===== config.mk =====
export PLATFORM = asap7
export DESIGN_NAME = gauss_window_streamer
export DESIGN_NICKNAME = d
export VERILOG_FILES = /design/src/rtl/gauss_pkg.sv /design/src/rtl/gauss_window_shreg.sv /design/src/rtl/gauss_window_streamer.sv
export SDC_FILE = /design/constraint.sdc
export NUM_CORES = 1
export LEC_CHECK = 0
export ABC_AREA = 1
export BUFFER_PORTS_ARGS = -buffer_cell BUFx2_ASAP7_75t_R
export CORE_UTILIZATION = 36
export CORNER = TC
export DETAILED_ROUTE_END_ITERATION = 7
export GPL_ROUTABILITY_DRIVEN = 0
export PLACE_DENSITY_LB_ADDON = 0.3
export REMOVE_ABC_BUFFERS = 1
export SYNTH_ARGS = -nofsm -noshare
export SYNTH_HDL_FRONTEND = slang
export SYNTH_SLANG_ARGS = --single-unit

===== constraint.sdc =====
# times in ps, capacitances in fF
create_clock -name clk -period 360 [get_ports clk]
set_clock_uncertainty 20 [all_clocks]
set_input_delay 54 -clock clk [delete_from_list [all_inputs] [get_ports clk]]
set_output_delay 54 -clock clk [all_outputs]
set_load 10 [all_outputs]

===== src/rtl/gauss_pkg.sv =====
// Shared constants and types for the Gaussian window streamer.
//   PIX_W    : pixel width in bits
//   TAPS     : window length (odd)
//   HALF     : taps on each side of the centre
//   pixel_t  : one pixel
//   window_t : tap storage, index TAPS-1 holds the newest pixel
//   state_t  : streamer FSM states
package gauss_pkg;
   localparam int PIX_W = 8;
   localparam int TAPS  = 11;
   localparam int HALF  = (TAPS - 1) / 2;

   typedef logic [PIX_W-1:0] pixel_t;
   typedef pixel_t window_t [TAPS-1:0];

   typedef enum logic [1:0] {
      IDLE,
      PRIME,
      RUN,
      FLUSH
   } state_t;
endpackage


===== src/rtl/gauss_window_shreg.sv =====
// Tap storage for the window streamer. It holds no control logic.
// Ports:
//   clk, rst_n : clock, asynchronous active-low reset (clears every tap)
//   fill       : load every tap with din (first pixel of a row)
//   shift      : window[i] <= window[i+1], window[TAPS-1] <= din
//   din        : incoming pixel
//   window     : current taps, window[TAPS-1] is the newest
module gauss_window_shreg #(
   parameter int PIX_W = gauss_pkg::PIX_W,
   parameter int TAPS  = gauss_pkg::TAPS
) (
   input  logic             clk,
   input  logic             rst_n,
   input  logic             fill,
   input  logic             shift,
   input  logic [PIX_W-1:0] din,
   output logic [PIX_W-1:0] window [TAPS-1:0]
);
   import gauss_pkg::*;

   always_ff @(posedge clk or negedge rst_n) begin
      if (!rst_n) begin
         for (int i = 0; i < TAPS; i++) window[i] <= '0;
      end else if (fill) begin
         for (int i = 0; i < TAPS; i++) window[i] <= din;
      end else if (shift) begin
         for (int i = 0; i < TAPS - 1; i++) window[i] <= window[i+1];
         window[TAPS-1] <= din;
      end
   end
endmodule


===== src/rtl/gauss_window_streamer.sv =====
// Streams one TAPS-pixel window per input pixel, centred on that pixel, with
// the edge pixels replicated at both row ends so the filtered row keeps its
// length.
// Ports:
//   clk, rst_n        : clock, asynchronous active-low reset
//   s_valid/s_ready   : input pixel handshake, s_data pixel, s_last ends row
//   m_valid/m_ready   : output window handshake
//   m_window          : tap i at [i*PIX_W +: PIX_W], tap HALF is the centre
//   m_last            : last window of the row
//   busy              : a row is in progress
//
// state | meaning
// IDLE  | waiting for first pixel of a row; it is replicated into all taps
// PRIME | collecting pixels 1..HALF; the emit of window 0 ends priming
// RUN   | every accepted pixel shifts in and emits a window
// FLUSH | HALF shifts of the last pixel to finish the row, input blocked
module gauss_window_streamer #(
   parameter int PIX_W = gauss_pkg::PIX_W,
   parameter int TAPS  = gauss_pkg::TAPS
) (
   input  logic                  clk,
   input  logic                  rst_n,
   input  logic                  s_valid,
   output logic                  s_ready,
   input  logic [PIX_W-1:0]      s_data,
   input  logic                  s_last,
   output logic                  m_valid,
   input  logic                  m_ready,
   output logic [TAPS*PIX_W-1:0] m_window,
   output logic                  m_last,
   output logic                  busy
);
   import gauss_pkg::*;

   localparam int HALF  = (TAPS - 1) / 2;
   localparam int CNT_W = $clog2(HALF + 1);
   localparam logic [CNT_W-1:0] CNT_HALF = CNT_W'(HALF);

   state_t state, state_nxt;
   logic [CNT_W-1:0] shift_cnt, shift_cnt_nxt;
   logic [CNT_W-1:0] flush_cnt, flush_cnt_nxt;
   logic [CNT_W-1:0] cnt_sat;
   logic gate, accept, fill, shift, emit, emit_last;
   logic [PIX_W-1:0] din;
   logic [PIX_W-1:0] win [TAPS-1:0];
   logic [TAPS*PIX_W-1:0] win_shifted;

   gauss_window_shreg #(
      .PIX_W (PIX_W),
      .TAPS  (TAPS)
   ) u_shreg (
      .clk    (clk),
      .rst_n  (rst_n),
      .fill   (fill),
      .shift  (shift),
      .din    (din),
      .window (win)
   );

   // The output slot can take a new window when empty or draining this cycle.
   assign gate    = !m_valid || m_ready;
   assign s_ready = (state != FLUSH) && gate;
   assign accept  = s_valid && s_ready;
   assign busy    = (state != IDLE);
   assign cnt_sat = (shift_cnt == CNT_HALF) ? shift_cnt : shift_cnt + CNT_W'(1);

   // Window as it will look after this cycle's shift; emits load this view so
   // the window leaves on the same edge that completes it.
   always_comb begin
      win_shifted = '0;
      for (int i = 0; i < TAPS - 1; i++) win_shifted[i*PIX_W +: PIX_W] = win[i+1];
      win_shifted[(TAPS-1)*PIX_W +: PIX_W] = din;
   end

   always_comb begin
      state_nxt     = state;
      shift_cnt_nxt = shift_cnt;
      flush_cnt_nxt = flush_cnt;
      fill          = 1'b0;
      shift         = 1'b0;
      din           = s_data;
      emit          = 1'b0;
      emit_last     = 1'b0;
      case (state)
         IDLE: begin
            if (accept) begin
               fill          = 1'b1;
               shift_cnt_nxt = '0;
               state_nxt     = s_last ? FLUSH : PRIME;
            end
         end
         PRIME: begin
            if (accept) begin
               shift         = 1'b1;
               shift_cnt_nxt = cnt_sat;
               emit          = (cnt_sat == CNT_HALF);
               if (s_last)    state_nxt = FLUSH;
               else if (emit) state_nxt = RUN;
            end
         end
         RUN: begin
            if (accept) begin
               shift = 1'b1;
               emit  = 1'b1;
               if (s_last) state_nxt = FLUSH;
            end
         end
         FLUSH: begin
            if (gate) begin
               // Short rows reach HALF only during flush, which delays their
               // first window until enough right-edge copies are in place.
               shift         = 1'b1;
               din           = win[TAPS-1];
               shift_cnt_nxt = cnt_sat;
               emit          = (cnt_sat == CNT_HALF);
               flush_cnt_nxt = flush_cnt + CNT_W'(1);
               if (flush_cnt_nxt == CNT_HALF) begin
                  emit_last     = emit;
                  state_nxt     = IDLE;
                  shift_cnt_nxt = '0;
                  flush_cnt_nxt = '0;
               end
            end
         end
         default: state_nxt = IDLE;
      endcase
   end

   always_ff @(posedge clk or negedge rst_n) begin
      if (!rst_n) begin
         state     <= IDLE;
         shift_cnt <= '0;
         flush_cnt <= '0;
      end else begin
         state     <= state_nxt;
         shift_cnt <= shift_cnt_nxt;
         flush_cnt <= flush_cnt_nxt;
      end
   end

   always_ff @(posedge clk or negedge rst_n) begin
      if (!rst_n) begin
         m_valid  <= 1'b0;
         m_last   <= 1'b0;
         m_window <= '0;
      end else if (emit) begin
         m_valid  <= 1'b1;
         m_last   <= emit_last;
         m_window <= win_shifted;
      end else if (m_ready) begin
         m_valid  <= 1'b0;
         m_last   <= 1'b0;
      end
   end
endmodule


==> results.sh, run 1 <==
export IMPL_status="finished with violations"
export IMPL_violations="setup timing"
export IMPL_tightestPinTransition_ps=225
export IMPL_htree_levels=4
export IMPL_cts_root_buf="BUFx4"
export IMPL_setup_ws_ps=-20.9
export IMPL_die_width_um=21.0
export IMPL_grt_pass1_wl_um=3980
export IMPL_drtIter0Drc=171
export IMPL_synth_cell_area_sq_um=130
export IMPL_place_ws_ps=9.87
export IMPL_clk_path_buf_depth=2
export IMPL_hold_viol_final=0
export IMPL_grt_busiest_layer="M2"
export IMPL_setup_viol=30
export IMPL_use_m2=0.174
export IMPL_startpoint_type="flip-flop"
export IMPL_dp_final_hpwl_um=1650
export IMPL_final_fill_count=1881
export IMPL_grt_start_max_net_pins=81
export IMPL_pin_count=105
export IMPL_rsz0062_at_grt="true"
export IMPL_numCtsBuffers=17
export IMPL_clock_latency_ps=87
export IMPL_ys_flop_type="DFFASRHQNx1"
export IMPL_drc_errors=0
export IMPL_yosysWarnings=1
export IMPL_ir_worst_vdd_uv=5760
export IMPL_grtUsageTotal=0.0710
export IMPL_synth_cells=887
export IMPL_yosysTopAreaCellShare=0.520
export IMPL_critical_path_max_fanout=80
export IMPL_slew_violations=0
export IMPL_io_buffers=104
export IMPL_worstPathRequired_ps=404
export IMPL_yosys_area_top_type="DFFASRHQNx1"
export IMPL_die_area_sq_um=441
export IMPL_dr_pass1_iters=4
export IMPL_grt_util_m3=0.134
export IMPL_r2r_cells=6
export IMPL_final_nets=1190
export IMPL_end_kind="flip-flop"
export IMPL_setup_tns_final_ps=-355
export IMPL_layout_drive_gt1_share=0.166
export IMPL_clkTransAtPathRegs_ps=18
export IMPL_cts_setup_buffers=0
export IMPL_cts_sinks=178
export IMPL_die_y_um=21.0
export IMPL_final_antenna_net_count=0
export IMPL_final_period_utilization=1.06
export IMPL_first_global_vias=7757
export IMPL_cellLeakagePower_nw=97.3
export IMPL_arrival_ps=424
export IMPL_ys_types=24
export IMPL_globalRouteOverflowTotal=0
export IMPL_fin_crit_ps=381
export IMPL_use_m4=0.0241
export IMPL_cts_tree="done"
export IMPL_drv_cap=0
export IMPL_seq_area_sq_um=67.5
export IMPL_vias=8246
export IMPL_syn_to_final_growth_pct=19.4
export IMPL_path_class="reg -> reg"
export IMPL_routed_wl_um=2420
export IMPL_diodes=0
export IMPL_core_sq_um=358
export IMPL_powerDensity_nw_per_um2=24600
export IMPL_multiInputGateArea_sq_um=51.3
export IMPL_avgSynthCellArea_sq_um=0.146
export IMPL_min_path_type="in -> async"
export IMPL_maxSlewHeadroom=0.298
export IMPL_wl_per_cell_um=1.82
export IMPL_async_flop_share=1.00
export IMPL_start_util=0.362
export IMPL_synth_seq_area_share=0.520
export IMPL_fp_row_count=70
export IMPL_yosys_top_cells_area="DFFASRHQNx1, OAI21x1, AOI21x1"
export IMPL_ys_seq_elements=178
export IMPL_fmaxAchievable_ghz=2.63
export IMPL_via_per_inst=6.20
export IMPL_layout_common_cells="DFFASRHQNx1, TIEHIx1, INVx1"
[state kept, by name, indices dropped and copies added (netlist names)]
signal          flops
m_last              1
flush_cnt           3
shift_cnt           3
m_valid             1
u_shreg.window     80
state               2
m_window           88
[cells by family after synthesis]
group,share of synthesized area
compound gates,0.249
buf+inv,0.0849
other cells,0.000337
flops,0.520
simple gates,0.145
xor+xnor,0.00124
[power breakdown]
| group | internal, mW | total (mW) | switching, mW |
|---|---|---|---|
| clock network | 0.248 | 0.467 | 0.218 |
| logic | 0.602 | 2.14 | 1.54 |
| registers | 1.03 | 1.21 | 0.186 |
[per-layer routing]
metal	wire (um)	share of wire
M6	0	0
M4	183	0.076
M5	54	0.022
M7	0	0
M3	1170	0.48
M2	1010	0.42
[worst max-delay path: stages (launching register included)]
cell	delay, ps
DFFASRHQNx1	89
NOR2x2	33
INVx2	18
AOI21x1	25
BUFx10	47
NOR2x1	37
AOI21x1	20
[path summary, 6_finish.rpt]
path / slack, ps / from / end
worst min-delay path: 7 / rst_n / u_shreg.window[54]$_DFFE_PN0P_
max in group asynchronous: 233 / rst_n / m_window[44]$_DFFE_PN0P_
min in group clk: 10 / s_last / state[0]$_DFFE_PN0P_
worst max register to register: -21 / state[0]$_DFFE_PN0P_ / u_shreg.window[16]$_DFFE_PN0P_
worst max-delay path: -21 / state[0]$_DFFE_PN0P_ / u_shreg.window[16]$_DFFE_PN0P_
worst min register to register: 36 / m_window[31]$_DFFE_PN0P_ / m_window[31]$_DFFE_PN0P_
[synth_stat cells (all sizes together) (2+ instances only)]
cell type    n
OR3          2
OAI21      163
NOR2        93
NOR3         2
AND2         8
BUF         47
OR2          8
INV        168
AO21        31
NAND2       94
AOI211       2
DFFASRHQN  178
AOI21       85
[metrics by stage]
stage / cells / instance area, sq um / power [mW] / util / hold WS (ps)
floorplan: 1017 / 134 / 3.04 / - / 12.8
global placement: 1284 / 149 / 3.37 / 0.416 / 36.8
detailed placement: 1284 / 149 / 3.38 / 0.416 / 36.7
CTS: 1329 / 155 / 3.85 / 0.432 / 4.00
global route: 1329 / 155 / 3.97 / 0.433 / 3.99
finish: 1329 / 155 / 3.82 / 0.433 / 7.08
[final cells by class]
| cell class | count | share of cell area |
|---|---|---|
| Clock inverter | 7 | 0.00376 |
| Multi-Input combinational cell | 493 | 0.331 |
| Clock buffer | 24 | 0.0276 |
| Inverter | 168 | 0.0475 |
| Timing Repair Buffer | 141 | 0.0782 |
| Tie cell | 178 | 0.0502 |
| Tap cell | 140 | 0.0263 |
| Sequential cell | 178 | 0.435 |
[timing repair]
item | CTS | global route
endpoints found under the hold margin | 58 | 0
hold buffers | 14 | 0
gates cloned | 0 | 0
resized for setup | 1 | 3
endpoints found under the setup margin | 1 | 1
Note: power is estimated with default switching activity, not from simulation.
==> run 2: changes to the inputs <==
BUFFER_PORTS_ARGS = -buffer_cell BUFx3_ASAP7_75t_R   (was -buffer_cell BUFx2_ASAP7_75t_R)
SETUP_SLACK_MARGIN = 30.0   (was not set)
==> results.sh, run 2 (same netlist as run 1, synthesis figures left out) <==
export IMPL_cts_tree="done"
export IMPL_place_ws_ps=14.4
export IMPL_cts_sinks=178
export IMPL_grt_pass1_wl_um=3930
export IMPL_grt_start_max_net_pins=81
export IMPL_core_sq_um=358
export IMPL_final_nets=1220
export IMPL_switching_share=0.495
export IMPL_hold_viol_final=0
export IMPL_io_buffers=104
export IMPL_drc_errors=0
export IMPL_final_antenna_net_count=0
export IMPL_path_class="reg -> reg"
export IMPL_regMostFlops="m_window"
export IMPL_drtIter0Drc=197
export IMPL_pin_count=105
export IMPL_setup_viol=0
export IMPL_slew_violations=0
export IMPL_cellLeakagePower_nw=108
export IMPL_fin_util=0.449
export IMPL_clock_latency_ps=87
export IMPL_htree_levels=4
export IMPL_reg_largest_list="m_window (88), u_shreg.window (80)"
export IMPL_rsz0062_at_grt="true"
export IMPL_maxSlewHeadroom=0.227
export IMPL_start_util=0.362
export IMPL_critical_path_max_fanout=80
export IMPL_clockPowerShare=0.118
export IMPL_routed_wl_um=2460
export IMPL_fin_crit_ps=344
export IMPL_worstPathRequired_ps=404
export IMPL_arrival_ps=387
export IMPL_rr_startpoint="state[0]$_DFFE_PN0P_"
export IMPL_p_seq_frac=0.302
export IMPL_combPwrFrac=0.580
export IMPL_diodes=0
export IMPL_power_internal_mw=2.02
export IMPL_fp_row_count=70
export IMPL_status="completed"
export IMPL_dr_pass1_iters=3
export IMPL_grtUsageTotal=0.0699
export IMPL_numCtsBuffers=17
export IMPL_final_period_utilization=0.955
export IMPL_final_area_sq_um=161
export IMPL_min_path_type="in -> async"
export IMPL_die_width_um=21.0
export IMPL_setup_ws_ps=16.2
export IMPL_fmaxAchievable_ghz=2.91
export IMPL_layout_drive_gt1_share=0.189
export IMPL_ir_worst_vdd_uv=4870
export IMPL_postPlaceCellArea_sq_um=151
export IMPL_p_switching_mw=1.98
export IMPL_via_per_inst=6.16
export IMPL_first_global_vias=7610
export IMPL_wl_per_cell_um=1.81
export IMPL_largest_reg_flops=88
export IMPL_whs_ps=4.01
export IMPL_clk_path_buf_depth=2
export IMPL_clkTransAtPathRegs_ps=19
export IMPL_die_y_um=21.0
export IMPL_crit_path_start="state[0]$_DFFE_PN0P_"
export IMPL_globalRouteOverflowTotal=0
export IMPL_startpoint_type="flip-flop"
export IMPL_drv_cap=0
export IMPL_vias=8377
export IMPL_power_total_mw=4.00
export IMPL_end_kind="flip-flop"
export IMPL_tightestPinTransition_ps=247
export IMPL_syn_to_final_growth_pct=24.0
export IMPL_cts_root_buf="BUFx4"
export IMPL_die_area_sq_um=441
export IMPL_powerDensity_nw_per_um2=24900
export IMPL_layout_common_cells="DFFASRHQNx1, TIEHIx1, INVx1"
export IMPL_dp_final_hpwl_um=1700
## run 2: power by group through the flow
| stage | clock, mW | combinational, mW | sequential (mW) |
|---|---|---|---|
| 6_report | 0.472 | 2.32 | 1.21 |
| 4_1_cts | 0.480 | 2.29 | 1.21 |
| 3_5_place_dp | 0 | 2.23 | 1.23 |
| 3_3_place_gp | 0 | 2.21 | 1.23 |
| 5_1_grt | 0.498 | 2.43 | 1.23 |
| 2_1_floorplan | 0 | 1.83 | 1.20 |
## run 2: worst paths after layout
| kind | to | depth (start not counted) | slack [ps] |
|---|---|---|---|
| max in group asynchronous | m_window[8]$_DFFE_PN0P_ | 4 | 206 |
| min in group clk | state[0]$_DFFE_PN0P_ | 6 | 5 |
| min reg2reg | m_window[53]$_DFFE_PN0P_ | 1 | 36 |
| min | u_shreg.window[30]$_DFFE_PN0P_ | 4 | 4 |
| max reg2reg | u_shreg.window[42]$_DFFE_PN0P_ | 7 | 16 |
| max | u_shreg.window[42]$_DFFE_PN0P_ | 7 | 16 |
## run 2: layout make-up
cell class	count	area [sq um]
Multi-Input combinational cell	493	51.5
Tap cell	140	4.08
Tie cell	178	7.79
Fill cell	1848	197
Timing Repair Buffer	171	17.7
Clock inverter	10	0.904
Sequential cell	178	67.5
Inverter	168	7.39
Clock buffer	21	4.05
## run 2: repair_timing
item,CTS,global route
gates resized for setup,7,22
hold buffers,15,1
endpoints found under the setup margin,106,144
pin swaps,1,3
setup buffers,12,8
cloned,0,1
endpoints found under the hold margin,71,1
## run 2: per-layer routing
layer / vias to the layer above / share of wire / wire length [um] / track usage
M1: 3210 / - / - / -
M2: 4790 / 0.42 / 1040 / 0.173
M3: 303 / 0.49 / 1190 / 0.133
M4: 74 / 0.067 / 164 / 0.0208
M5: 0 / 0.023 / 57 / 0.0176
M6: 0 / 0 / 0 / 0
M7: - / 0 / 0 / 0
## run 2: critical path: stages, from the launching register on
cell         delay (ps)
DFFASRHQNx1          57
BUFx3                27
NOR2x2               21
INVx2                17
AOI21x1              24
BUFx10               54
NOR2x1               33
AOI21x1              18
## run 2: per-stage QoR
stage	setup TNS [ps]	std cells
floorplan	-88363	1017
global placement	0	1291
detailed placement	0	1291
CTS	0	1349
global route	0	1359
finish	0	1359
==> run 3: changes to the inputs <==
RECOVER_POWER = 100   (was not set)
==> results.sh, run 3 (same netlist as run 1, synthesis figures left out) <==
export IMPL_critPathBufInv=3
export IMPL_cp_cell_sequence="BUFx2 > NOR2x2 > INVx1 > AOI21x1 > BUFx10 > NOR2x1 > AOI21x1"
export IMPL_layout_common_cells="DFFASRHQNx1, TIEHIx1, INVx1"
export IMPL_pin_count=105
export IMPL_powerDensity_nw_per_um2=24700
export IMPL_grt_start_max_net_pins=81
export IMPL_rsz0062_at_grt="true"
export IMPL_status="completed"
export IMPL_grt_pass1_wl_um=3930
export IMPL_drc_errors=0
export IMPL_die_width_um=21.0
export IMPL_cp_num_cells=7
export IMPL_drtIter0Drc=195
export IMPL_multiInputGateArea_sq_um=51.4
export IMPL_fmaxAchievable_ghz=2.82
export IMPL_crit_path_top_delay_cell="DFFASRHQNx1"
export IMPL_clkTransAtPathRegs_ps=19
export IMPL_clk_path_buf_depth=2
export IMPL_ir_worst_vdd_uv=4970
export IMPL_drt_m2_wl_um=1040
export IMPL_maxSlewHeadroom=0.202
export IMPL_setup_ws_ps=4.91
export IMPL_dp_final_hpwl_um=1700
export IMPL_m3RoutedLength_um=1190
export IMPL_die_area_sq_um=441
export IMPL_arrival_ps=399
export IMPL_final_period_utilization=0.986
export IMPL_fp_row_count=70
export IMPL_seq_area_sq_um=67.5
export IMPL_slew_violations=0
export IMPL_die_y_um=21.0
export IMPL_fin_crit_ps=355
export IMPL_cpMostUsedCell="AOI21x1"
export IMPL_power_total_mw=3.93
export IMPL_place_ws_ps=14.4
export IMPL_vias=8413
export IMPL_hold_viol_final=0
export IMPL_globalRouteOverflowTotal=0
export IMPL_cts_sinks=178
export IMPL_diodes=0
export IMPL_dr_pass1_iters=3
export IMPL_core_sq_um=358
export IMPL_min_delay_path_depth=6
export IMPL_critPathMaxStageDelay_ps=62
export IMPL_regMostFlops="m_window"
export IMPL_htree_levels=4
export IMPL_cellLeakagePower_nw=104
export IMPL_min_path_type="in -> reg"
export IMPL_io_buffers=104
export IMPL_end_kind="flip-flop"
export IMPL_worstPathRequired_ps=404
export IMPL_clock_latency_ps=87
export IMPL_r2r_cells=7
export IMPL_start_util=0.362
export IMPL_first_global_vias=7610
export IMPL_via_per_inst=6.19
export IMPL_setup_viol=0
export IMPL_routed_wl_um=2460
export IMPL_path_class="reg -> reg"
export IMPL_wl_m4_um=168
export IMPL_numCtsBuffers=17
export IMPL_critical_path_max_fanout=80
export IMPL_startpoint_type="flip-flop"
export IMPL_syn_to_final_growth_pct=22.5
export IMPL_cts_root_buf="BUFx4"
export IMPL_reg_largest_list="m_window (88), u_shreg.window (80)"
export IMPL_cts_tree="done"
export IMPL_wl_per_cell_um=1.81
export IMPL_final_nets=1220
export IMPL_grtUsageTotal=0.0699
export IMPL_crit_family="buffers and inverters"
export IMPL_layout_drive_gt1_share=0.186
export IMPL_tightestPinTransition_ps=255
export IMPL_final_fill_count=1878
export IMPL_drv_cap=0
export IMPL_largest_reg_flops=88
export IMPL_final_antenna_net_count=0
[run 3: area by class of cell]
cell class,count,share of cell area
multi-input combinational,493,0.323
clock inverter,10,0.00568
tap,140,0.0257
sequential,178,0.424
clock buffer,21,0.0255
timing repair buffer,171,0.100
inverter,168,0.0463
tie,178,0.0490
[run 3: tightest hold or removal path, delay by kind of cell]
kind	cells	cell delay, ps
AOI/OAI and AO/OA	2	21
and+or+nand+nor	1	10
buffers and inverters	3	41
[run 3: repair_timing]
item                                   in CTS  in global routing
setup endpoints to repair                 106                144
setup buffers                              12                  8
pin swaps                                   1                  3
gates cloned                                0                  1
resized for setup                           7                 22
endpoints found under the hold margin      71                  1
hold buffers                               15                  1
[run 3: path summary, 6_finish.rpt]
path / end / slack, ps / start
worst max-delay path: u_shreg.window[42]$_DFFE_PN0P_ / 5 / state[1]$_DFFE_PN0P_
worst min register to register: m_window[53]$_DFFE_PN0P_ / 36 / m_window[53]$_DFFE_PN0P_
max in group asynchronous: m_window[8]$_DFFE_PN0P_ / 197 / rst_n
worst max register to register: u_shreg.window[42]$_DFFE_PN0P_ / 5 / state[1]$_DFFE_PN0P_
min in group asynchronous: state[0]$_DFFE_PN0P_ / 31 / rst_n
worst min-delay path: state[0]$_DFFE_PN0P_ / 5 / s_last
[run 3: per-stage QoR]
stage / cells / cell area, sq um / hold slack, ps / utilization / setup TNS, ps
floorplan: 1017 / 134 / 12.8 / - / -88363
global placement: 1291 / 151 / 36.7 / 0.422 / 0
detailed placement: 1291 / 151 / 36.8 / 0.422 / 0
CTS: 1349 / 159 / 0.297 / 0.444 / 0
global route: 1359 / 159 / 4.11 / 0.444 / 0
finish: 1359 / 159 / 5.02 / 0.444 / 0
[run 3: per-layer routing]
layer,GRT usage,share of wire
M5,0.0176,0.024
M2,0.173,0.42
M6,0,0
M7,0,0
M4,0.0208,0.068
M3,0.133,0.48
[run 3: power by group]
group	internal, mW	switching (mW)
logic	0.683	1.57
clock network	0.246	0.227
registers	1.03	0.182
total	1.96	1.97
